$ cat src/rtl/alu_sweep_pkg.sv
// alu_sweep_pkg -- shared definitions for the alu_sweep sequencer.
//
// Holds the sequencer state encodings and the ALU opcode constant.
// The board harness drives the ALU opcode input from ALU_OP_ADD:
// ADD, with both sources taken from word memory.
package alu_sweep_pkg;

    typedef enum logic [1:0] {
        ST_IDLE  = 2'd0,
        ST_READ  = 2'd1,
        ST_WRITE = 2'd2,
        ST_DONE  = 2'd3
    } state_t;

    localparam logic [7:0] ALU_OP_ADD = 8'h07;

endpackage

$ cat src/rtl/alu_sweep.sv
// alu_sweep -- element-wise vector add sequencer between ram_word and alu.
//
// This module sweeps len elements: c[c_base+i] = a[a_base+i] + b[b_base+i].
// It is a single flat module. The board harness places it between a
// three-port word memory and a combinational ALU fixed to ADD.
//
// Ports:
//   clk, rst_n        clock; asynchronous active-low reset
//   start             request a sweep (only honoured in IDLE)
//   a_base, b_base    operand base addresses
//   c_base            result base address
//   len               element count, 0..2^AWIDTH
//   alu_out, alu_c_out  ALU sum and carry for the current read addresses
//   port_a_address, port_b_address  memory read addresses
//   port_c_address, port_c_data, port_c_we  memory write port
//   busy              high while in READ or WRITE
//   done              one-cycle pulse when a sweep finishes
//   carry_any         sticky OR of ALU carries in the current sweep
//   carry_cnt         number of carries in the current sweep
//                     (only when ALU_SWEEP_CARRY_CNT_EN is defined)
//   dbg_state         current sequencer state, for observation
//
// Handshake: start is a level request sampled on a rising edge while in
// IDLE. The sweep is accepted on that edge, and the base and len inputs
// are captured on the same edge. done marks the single cycle after the
// last write. No back-pressure exists in either direction.
//
// Configuration macro: ALU_SWEEP_CARRY_CNT_EN adds the carry_cnt port
// and its counter.
module alu_sweep
    import alu_sweep_pkg::*;
#(
    parameter int WIDTH  = 3,
    parameter int AWIDTH = 2
) (
    input  logic              clk,
    input  logic              rst_n,
    input  logic              start,
    input  logic [AWIDTH-1:0] a_base,
    input  logic [AWIDTH-1:0] b_base,
    input  logic [AWIDTH-1:0] c_base,
    input  logic [AWIDTH:0]   len,
    input  logic [WIDTH-1:0]  alu_out,
    input  logic              alu_c_out,
    output logic [AWIDTH-1:0] port_a_address,
    output logic [AWIDTH-1:0] port_b_address,
    output logic [AWIDTH-1:0] port_c_address,
    output logic [WIDTH-1:0]  port_c_data,
    output logic              port_c_we,
    output logic              busy,
    output logic              done,
    output logic              carry_any,
`ifdef ALU_SWEEP_CARRY_CNT_EN
    output logic [AWIDTH:0]   carry_cnt,
`endif
    output state_t            dbg_state
);

    state_t            state_q, state_d;
    logic [AWIDTH-1:0] a_base_q, a_base_d;
    logic [AWIDTH-1:0] b_base_q, b_base_d;
    logic [AWIDTH-1:0] c_base_q, c_base_d;
    logic [AWIDTH:0]   len_q, len_d;
    logic [AWIDTH:0]   idx_q, idx_d;
    logic              carry_any_q, carry_any_d;
    logic [AWIDTH:0]   idx_next;
`ifdef ALU_SWEEP_CARRY_CNT_EN
    logic [AWIDTH:0]   carry_cnt_q, carry_cnt_d;
`endif

    assign idx_next = idx_q + {{AWIDTH{1'b0}}, 1'b1};

    always_ff @(posedge clk or negedge rst_n) begin
        if (!rst_n) begin
            state_q     <= ST_IDLE;
            a_base_q    <= '0;
            b_base_q    <= '0;
            c_base_q    <= '0;
            len_q       <= '0;
            idx_q       <= '0;
            carry_any_q <= 1'b0;
`ifdef ALU_SWEEP_CARRY_CNT_EN
            carry_cnt_q <= '0;
`endif
        end else begin
            state_q     <= state_d;
            a_base_q    <= a_base_d;
            b_base_q    <= b_base_d;
            c_base_q    <= c_base_d;
            len_q       <= len_d;
            idx_q       <= idx_d;
            carry_any_q <= carry_any_d;
`ifdef ALU_SWEEP_CARRY_CNT_EN
            carry_cnt_q <= carry_cnt_d;
`endif
        end
    end

    always_comb begin
        state_d     = state_q;
        a_base_d    = a_base_q;
        b_base_d    = b_base_q;
        c_base_d    = c_base_q;
        len_d       = len_q;
        idx_d       = idx_q;
        carry_any_d = carry_any_q;
`ifdef ALU_SWEEP_CARRY_CNT_EN
        carry_cnt_d = carry_cnt_q;
`endif
        case (state_q)
            ST_IDLE: begin
                if (start) begin
                    a_base_d    = a_base;
                    b_base_d    = b_base;
                    c_base_d    = c_base;
                    len_d       = len;
                    idx_d       = '0;
                    carry_any_d = 1'b0;
`ifdef ALU_SWEEP_CARRY_CNT_EN
                    carry_cnt_d = '0;
`endif
                    state_d     = (len != '0) ? ST_READ : ST_DONE;
                end
            end
            ST_READ: begin
                state_d = ST_WRITE;
            end
            ST_WRITE: begin
                carry_any_d = carry_any_q | alu_c_out;
`ifdef ALU_SWEEP_CARRY_CNT_EN
                carry_cnt_d = carry_cnt_q + {{AWIDTH{1'b0}}, alu_c_out};
`endif
                if (idx_next < len_q) begin
                    idx_d   = idx_next;
                    state_d = ST_READ;
                end else begin
                    state_d = ST_DONE;
                end
            end
            ST_DONE: begin
                state_d = ST_IDLE;
            end
            default: begin
                state_d = ST_IDLE;
            end
        endcase
    end

    // Addresses come from registered bases plus the registered index.
    // They do not change between READ and WRITE, so the combinational ALU
    // result is settled by the time the write is enabled. All registers
    // reset to zero, so reset also drives every address to zero.
    assign port_a_address = a_base_q + idx_q[AWIDTH-1:0];
    assign port_b_address = b_base_q + idx_q[AWIDTH-1:0];
    assign port_c_address = c_base_q + idx_q[AWIDTH-1:0];

    // Write data is gated to zero outside WRITE. This keeps the port quiet
    // while idle and makes reset force it low at once.
    assign port_c_we   = (state_q == ST_WRITE);
    assign port_c_data = (state_q == ST_WRITE) ? alu_out : '0;
    assign busy        = (state_q == ST_READ) || (state_q == ST_WRITE);
    assign done        = (state_q == ST_DONE);
    assign carry_any   = carry_any_q;
    assign dbg_state   = state_q;
`ifdef ALU_SWEEP_CARRY_CNT_EN
    assign carry_cnt   = carry_cnt_q;
`endif

endmodule

$ cat config.mk
export PLATFORM = ihp-sg13g2
export DESIGN_NAME = alu_sweep
export DESIGN_NICKNAME = d
export VERILOG_FILES = /design/src/rtl/alu_sweep_pkg.sv /design/src/rtl/alu_sweep.sv
export SDC_FILE = /design/constraint.sdc
export NUM_CORES = 1
export LEC_CHECK = 0
export ABC_AREA = 1
export BUFFER_PORTS_ARGS = -buffer_cell sg13g2_buf_2
export CAP_MARGIN = 0
export CORE_AREA = 17 17 80 83
export CTS_BUF_LIST = sg13g2_buf_2
export DETAILED_ROUTE_END_ITERATION = 6
export DIE_AREA = 0 0 97 100
export GPL_TIMING_DRIVEN = 1
export HOLD_SLACK_MARGIN = 0.12
export PLACE_DENSITY = 0.69
export SETUP_SLACK_MARGIN = 0.3
export SYNTH_ARGS = -nofsm -noshare
export SYNTH_HDL_FRONTEND = slang
export SYNTH_SLANG_ARGS = --single-unit
$ cat constraint.sdc
create_clock -name clk -period 1.3 [get_ports clk]
set_clock_uncertainty 0.2 [all_clocks]
set_input_delay 0.39 -clock clk [delete_from_list [all_inputs] [get_ports clk]]
set_output_delay 0.39 -clock clk [all_outputs]
set_load 0.02 [all_outputs]
==> results of run 1 <==
[cells by family after synthesis]
group / after synthesis / share of synthesized area
AOI/OAI and AO/OA: 6 / 0.0429
muxes: 9 / 0.104
DFF: 15 / 0.470
and+or+nand+nor: 35 / 0.197
xor gates and xnor gates: 11 / 0.102
buffers and inverters: 8 / 0.0835
[registers in the layout, summed over array words and instances, names as in the netlist]
name,count
idx_q,3
a_base_q,2
b_base_q,2
c_base_q,2
dbg_state,2
carry_any,1
len_q,3
[synthesized netlist by cell type]
cell / n
xnor2_1: 4
nor2_1: 4
nand2_2: 6
nor3_1: 1
nand2_1: 13
a21oi_1: 1
o21ai_1: 2
inv_1: 3
mux2_1: 9
inv_2: 2
buf_2: 1
buf_16: 2
nand3b_1: 1
nor2_2: 1
dfrbpq_1: 15
nand3_1: 4
a21oi_2: 2
xor2_1: 7
a22oi_1: 1
nor2b_1: 4
nand2b_2: 1
[worst max-delay path, cell delays in order, from the launching register on]
cell,delay (ps)
dfrbpq_2,210
buf_2,90
buf_8,80
xor2_1,110
buf_2,120
[power by group]
group	internal (mW)	switching, mW
registers	0.905	0.116
clock network	0.0929	0.110
logic	0.803	0.568
total	1.80	0.793
[final cells by class]
type,count,area share
clock inverters,1,0.00225
repair buffers,63,0.348
multi-input cells,61,0.303
inverters,5,0.0165
flip-flops and latches,15,0.308
clock buffers,6,0.0225
[layer usage]
metal | vias to the layer above | part of all wire | GRT usage
Metal3 | 16 | 0.37 | 0.0710
Metal5 | - | 0 | 0
Metal4 | 0 | 0.021 | 0
Metal1 | 415 | - | -
Metal2 | 340 | 0.61 | 0.147
[path summary, 6_finish.rpt]
| check | slack, ps | endpoint | startpoint | cells past startpoint |
|---|---|---|---|---|
| hold reg to reg | 120 | len_q[0]$_DFFE_PN0P_ | len_q[0]$_DFFE_PN0P_ | 1 |
| hold / removal | 120 | len_q[0]$_DFFE_PN0P_ | len_q[0]$_DFFE_PN0P_ | 1 |
| min in group asynchronous | 260 | c_base_q[0]$_DFFE_PN0P_ | rst_n | 1 |
| max in group asynchronous | 470 | dbg_state[0]$_DFFE_PN0P_ | rst_n | 2 |
| setup / recovery | -90 | busy | dbg_state[1]$_DFFE_PN0P_ | 4 |
| setup reg to reg | -40 | carry_any$_DFFE_PN0P_ | dbg_state[1]$_DFFE_PN0P_ | 13 |
[placed cells by master, fill, tap and decap left out]
cell and instances:
nor2b_2 3, nand3_1 4, nor2_1 3, nand2_2 10
nand2_1 9, a21oi_2 3, buf_8 11, inv_2 1
xor2_1 7, buf_2 39, inv_4 2, a22oi_1 1
dfrbpq_1 9, buf_16 3, nor2_2 2, buf_1 12
nor3_1 1, o21ai_1 2, buf_4 2, nand3b_1 1
xnor2_1 4, mux2_1 9, nor2b_1 1, dlygate4sd3_1 2
nand2b_2 1, dfrbpq_2 6, inv_1 3
[what timing repair did]
item / in CTS / in global routing
hold buffers: 2 / 0
setup buffers: 19 / 8
cloned: 0 / 0
endpoints found under the hold margin: 2 / 0
gates resized for setup: 23 / 21
pin swaps: 7 / 5
endpoints found under the setup margin: 27 / 29
[through the flow]
stage	area, um2	TNS (ps)	util	std cells
2_1_floorplan	1600	0	-	84
3_3_place_gp	1800	0	0.477	115
3_5_place_dp	1800	0	0.477	115
4_1_cts	2260	-212	0.599	143
5_1_grt	2420	-1200	0.642	151
6_report	2420	-518	0.642	151
==> results.json, run 1 <==
{
  "multiInputGateArea_um2": 733,
  "powerDensity_nw_per_um2": 1070,
  "drive_above_1_share": 0.550,
  "cts-buffers-inserted": 5,
  "timing.final.crit_share": 1.07,
  "die_area_um2": 9700,
  "critPathCaptureType": "primary output",
  "drt-metal2-wl_mm": 2.09,
  "synth_largest_area_cell": "dfrbpq_1",
  "clkSlewWorstSetupHoldPaths_ps": 50,
  "synth.area.top_cells": "dfrbpq_1, mux2_1, xor2_1",
  "cts_max_path_buffers": 2,
  "fillers": 187,
  "fmax_ghz": 0.721,
  "path_max_fanout": 4,
  "antenna_found_initial": 0,
  "grt-ovfl-total": 0,
  "vias": 771,
  "portBuffers": 30,
  "ys_seq_area_frac": 0.470,
  "areaGrowthSynthToFinish_pct": 54.9,
  "num_tap_cells": 0,
  "tritoncts": "done",
  "slew_headroom": 0.949,
  "synthesis.nets": 100,
  "htreeDepth": 2,
  "ant_nets": 0,
  "synth_cell_types": 21,
  "syn_inst": 84,
  "first_global_vias": 766,
  "clock_latency_ps": 190,
  "crit_path_start_kind": "flip-flop",
  "setup_ws_ps": -87.1,
  "core-area_um2": 3770,
  "cap_violations": 0,
  "die_w_um": 97,
  "pre_cts_slack_ps": 74.2,
  "synth.avg_cell_area_um2": 18.6,
  "drt_iter0_drc": 69,
  "violations": "negative setup slack",
  "cts_sinks": 15,
  "critical_path_class": "flip-flop to primary output",
  "core.rowCount": 16,
  "ir_drop_mv": 8.46,
  "via_per_inst": 5.11,
  "n_antenna_cell": 0,
  "worstPathArrival_ps": 800,
  "finalWirelength_mm": 3.42,
  "worst_pin_slew_ps": 128,
  "worst_ep_required_time_ps": 710,
  "rsz0062_at_grt": "true",
  "wl_metal4_um": 72,
  "grt_max_degree": 9,
  "avgRoutedWirePerCell_um": 22.7,
  "dp_hpwl_mm": 2.12,
  "holdWs_ps": 124,
  "gp_routability_congestion": 0.484,
  "nNetsFinal": 167,
  "boundaryPins": 31,
  "yosysTopAreaCellShare": 0.470,
  "first_pass_iters": 4,
  "finalPower_mw": 2.59,
  "hp-class": "flip-flop to flip-flop",
  "leakagePower_nw": 110,
  "period_minus_slack_ps": 1390,
  "status": "finished with violations",
  "ff_latch_area_um2": 746,
  "setup_viol": 11,
  "netlist_area_um2": 1560,
  "synth-seq-cells": 15,
  "drc": 0,
  "grt_pass1_wl_mm": 4.98,
  "start_util": 0.414,
  "metal3_length_mm": 1.26,
  "root_buffer": "buf_2",
  "track_usage": 0.0516,
  "maxSlewViolCount": 0,
  "yosysWarnings": 1,
  "drv_fanout": 0,
  "finalHoldViolations": 0,
  "die_y_um": 100
}
No activity file was read; power rests on OpenSTA's default activity.
==> run 2, diff against run 1 <==
PLACE_DENSITY = 0.65   (was 0.69)
clock period = 1.4 ns   (was 1.3 ns; I/O delays follow)
==> results.json, run 2 (same netlist as run 1, synthesis figures left out) <==
{
  "num_tap_cells": 0,
  "critPathCaptureType": "primary output",
  "biggestRegsByFlops": "idx_q: 3 flops, len_q: 3 flops",
  "worstPathArrival_ps": 730,
  "grt_pass1_wl_mm": 4.56,
  "path_max_fanout": 4,
  "vias": 728,
  "cts-buffers-inserted": 5,
  "areaGrowthSynthToFinish_pct": 45.8,
  "core-area_um2": 3770,
  "die_y_um": 100,
  "nNetsFinal": 159,
  "htreeDepth": 2,
  "die_w_um": 97,
  "grt-ovfl-total": 0,
  "grt_max_degree": 9,
  "hp-class": "flip-flop to flip-flop",
  "boundaryPins": 31,
  "ir_drop_mv": 8.02,
  "drive_above_1_share": 0.486,
  "core.rowCount": 16,
  "cts_max_path_buffers": 2,
  "leakagePower_nw": 114,
  "start_util": 0.414,
  "status": "completed",
  "finalHoldViolations": 0,
  "first_global_vias": 745,
  "worst_pin_slew_ps": 122,
  "clkSlewWorstSetupHoldPaths_ps": 50,
  "slew_headroom": 0.952,
  "drt_iter0_drc": 49,
  "timing.final.crit_share": 0.964,
  "gp_routability_congestion": 0.471,
  "cts_sinks": 15,
  "root_buffer": "buf_2",
  "utilization": 0.604,
  "antenna_found_initial": 0,
  "finalSetupTns_ps": 0,
  "crit_path_start_kind": "flip-flop",
  "cap_violations": 0,
  "tritoncts": "done",
  "layout_commonest_cell": "buf_2",
  "avgRoutedWirePerCell_um": 23.0,
  "first_pass_iters": 4,
  "die_area_um2": 9700,
  "critical_path_class": "flip-flop to primary output",
  "fillers": 193,
  "drv_fanout": 0,
  "rsz0062_at_grt": "true",
  "finalWirelength_mm": 3.31,
  "setup_viol": 0,
  "worst_ep_required_time_ps": 780,
  "fmax_ghz": 0.741,
  "drc": 0,
  "layout_common_cells": "buf_2, buf_1, nand2_1, dfrbpq_1, buf_8",
  "maxSlewViolCount": 0,
  "period_minus_slack_ps": 1350,
  "n_antenna_cell": 0,
  "powerDensity_nw_per_um2": 1010,
  "portBuffers": 30,
  "track_usage": 0.0460,
  "clock_latency_ps": 180,
  "ant_nets": 0,
  "via_per_inst": 5.06,
  "dp_hpwl_mm": 2.14
}
-- run 2: critical path, stage by stage (launching register included) --
cell	delay, ps
dfrbpq_2	220
xnor2_1	110
xor2_1	120
buf_2	110
-- run 2: layout make-up --
class                      instances  area [um2]  share of cell area
sequential                        15         744               0.326
multi-input combinational         61         724               0.317
timing repair buffer              55         704               0.309
clock buffer                       7        63.5              0.0278
inverter                           5        39.9              0.0175
clock inverter                     1        5.44             0.00239
-- run 2: where the power goes --
group          internal (mW)  switching, mW
combinational          0.658          0.500
clock                 0.0998          0.103
sequential             0.837          0.108
-- run 2: timing repair --
| action | CTS | global route |
|---|---|---|
| cloned | 0 | 0 |
| hold endpoints to repair | 2 | 0 |
| resized for setup | 17 | 9 |
| pin swaps | 8 | 5 |
| setup endpoints to repair | 19 | 27 |
| hold buffers | 2 | 0 |
| setup buffers | 14 | 6 |
-- run 2: metrics by stage --
step | hold WS (ps) | total power, mW | setup WS [ps] | cell area, um2 | cells
finish | 126 | 2.31 | 49.8 | 2280 | 144
global route | 143 | 2.42 | -30.0 | 2280 | 144
CTS | 128 | 2.16 | 27.6 | 2140 | 138
detailed placement | 84.9 | 1.73 | 121 | 1790 | 114
global placement | 87.3 | 1.71 | 125 | 1790 | 114
floorplan | 73.4 | 1.51 | 196 | 1590 | 84
-- run 2: routing by layer --
layer	GRT usage	vias up	share of wire	wire [um]
Metal5	0	-	0	0
Metal4	0	0	0.0030	10
Metal2	0.134	326	0.66	2180
Metal3	0.0615	2	0.34	1120
Metal1	-	400	-	-
-- run 2: worst paths after layout --
| check | endpoint | slack [ps] | start | depth (start not counted) |
|---|---|---|---|---|
| worst max-delay path | port_b_address[1] | 50 | idx_q[1]$_DFFE_PN0P_ | 3 |
| worst min-delay path | len_q[0]$_DFFE_PN0P_ | 130 | len_q[0]$_DFFE_PN0P_ | 1 |
| worst max register to register | idx_q[1]$_DFFE_PN0P_ | 170 | idx_q[1]$_DFFE_PN0P_ | 10 |
| worst min register to register | len_q[0]$_DFFE_PN0P_ | 130 | len_q[0]$_DFFE_PN0P_ | 1 |
| max in group asynchronous | idx_q[2]$_DFFE_PN0P_ | 490 | rst_n | 2 |
| min in group asynchronous | a_base_q[1]$_DFFE_PN0P_ | 290 | rst_n | 1 |
==> run 3, diff against run 2 <==
PLACE_DENSITY = 0.68   (was 0.65)
==> results.json, run 3 (same netlist as run 1, synthesis figures left out) <==
{
  "drc": 0,
  "setup_viol": 0,
  "timing.final.crit_share": 0.964,
  "slew_headroom": 0.939,
  "hp-class": "flip-flop to flip-flop",
  "path_max_fanout": 4,
  "ff_latch_area_um2": 748,
  "finalWirelength_mm": 3.45,
  "cts_max_path_buffers": 2,
  "drive_above_1_share": 0.493,
  "drt_iter0_drc": 52,
  "finalHoldViolations": 0,
  "layout_commonest_cell": "buf_2",
  "start_util": 0.414,
  "biggestRegsByFlops": "idx_q: 3 flops, len_q: 3 flops",
  "clkSlewWorstSetupHoldPaths_ps": 50,
  "track_usage": 0.0464,
  "via_per_inst": 4.96,
  "cts-buffers-inserted": 5,
  "multiInputGateArea_um2": 720,
  "n_antenna_cell": 0,
  "die_area_um2": 9700,
  "status": "completed",
  "cts_sinks": 15,
  "die_y_um": 100,
  "critPathCaptureType": "primary output",
  "root_buffer": "buf_2",
  "core-area_um2": 3770,
  "crit_path_start_kind": "flip-flop",
  "dp_hpwl_mm": 2.18,
  "period_minus_slack_ps": 1350,
  "grt_max_degree": 9,
  "die_w_um": 97,
  "ant_nets": 0,
  "avgRoutedWirePerCell_um": 23.6,
  "powerDensity_nw_per_um2": 1010,
  "htreeDepth": 2,
  "fmax_ghz": 0.741,
  "utilization": 0.618,
  "grt-ovfl-total": 0,
  "setup_ws_ps": 50.9,
  "holdWs_ps": 120,
  "num_tap_cells": 0,
  "antenna_found_initial": 0,
  "worst_pin_slew_ps": 154,
  "core.rowCount": 16,
  "worstPathArrival_ps": 730,
  "rsz0062_at_grt": "true",
  "portBuffers": 30,
  "areaGrowthSynthToFinish_pct": 49.2,
  "tritoncts": "done",
  "gp_routability_congestion": 0.460,
  "vias": 724,
  "first_global_vias": 732,
  "ir_drop_mv": 5.03,
  "reg2reg_depth": 11,
  "drv_fanout": 0,
  "layout_common_cells": "buf_2, buf_1, nand2_1, buf_8, mux2_1",
  "fillers": 201,
  "leakagePower_nw": 111,
  "clock_latency_ps": 180,
  "boundaryPins": 31,
  "cap_violations": 0,
  "grt_pass1_wl_mm": 4.62,
  "worst_ep_required_time_ps": 780,
  "maxSlewViolCount": 0,
  "nNetsFinal": 161,
  "hold_depth": 1,
  "first_pass_iters": 4,
  "critical_path_class": "flip-flop to primary output",
  "pre_cts_slack_ps": 116
}
[run 3: changes by cell type in the layout (fill, tap and decap cells not counted)]
cell | previous run | this run
nand2_1 | 10 | 11
dfrbpq_2 | 5 | 7
nand2_2 | 9 | 8
dfrbpq_1 | 10 | 8
buf_1 | 15 | 16
buf_16 | 2 | 3
[run 3: power by group]
group	switching, mW	total, mW	internal (mW)
Clock	0.104	0.204	0.0999
Sequential	0.106	0.949	0.843
Combinational	0.511	1.21	0.701
[run 3: worst paths after layout]
kind                                     startpoint                  endpoint  slack, ps
max reg2reg                dbg_state[0]$_DFFE_PN0P_      idx_q[1]$_DFFE_PN0P_         80
min in group asynchronous                     rst_n      idx_q[1]$_DFFE_PN0P_        240
max                            idx_q[1]$_DFFE_PN0P_         port_a_address[1]         50
max in group asynchronous                     rst_n  dbg_state[1]$_DFFE_PN0P_        540
min reg2reg                    len_q[0]$_DFFE_PN0P_      len_q[0]$_DFFE_PN0P_        120
min                            len_q[0]$_DFFE_PN0P_      len_q[0]$_DFFE_PN0P_        120
[run 3: per-layer routing]
layer   part of all wire  wire [um]  global-route usage  vias to the layer above
Metal2              0.67       2330               0.135                      309
Metal1                 -          -                   -                      406
Metal4             0.012         40                   0                        0
Metal5                 0          0                   0                        -
Metal3              0.31       1080              0.0619                        9
[run 3: worst max-delay path: stages, from the launching register on]
cell	delay (ps)
dfrbpq_2	220
xnor2_1	100
xor2_1	120
buf_2	110
[run 3: metrics by stage]
stage | total power, mW | std cells | cell area [um2] | setup TNS [ps]
2_1_floorplan | 1.51 | 84 | 1590 | 0
3_3_place_gp | 1.71 | 115 | 1790 | 0
3_5_place_dp | 1.74 | 115 | 1790 | 0
4_1_cts | 2.16 | 135 | 2120 | 0
5_1_grt | 2.49 | 146 | 2330 | -106
6_report | 2.36 | 146 | 2330 | 0
[run 3: what timing repair did]
item / 4_1_cts / 5_1_grt
endpoints found under the setup margin: 21 / 28
gates resized for setup: 17 / 12
setup buffers: 10 / 11
hold buffers: 2 / 0
endpoints found under the hold margin: 2 / 0
pin swaps: 8 / 4
[run 3: final cells by class]
type                       count  share of cell area
clock buffer                   7              0.0272
clock inverter                 1             0.00233
inverter                       5              0.0171
multi-input combinational     61               0.309
sequential                    15               0.320
timing repair buffer          57               0.324
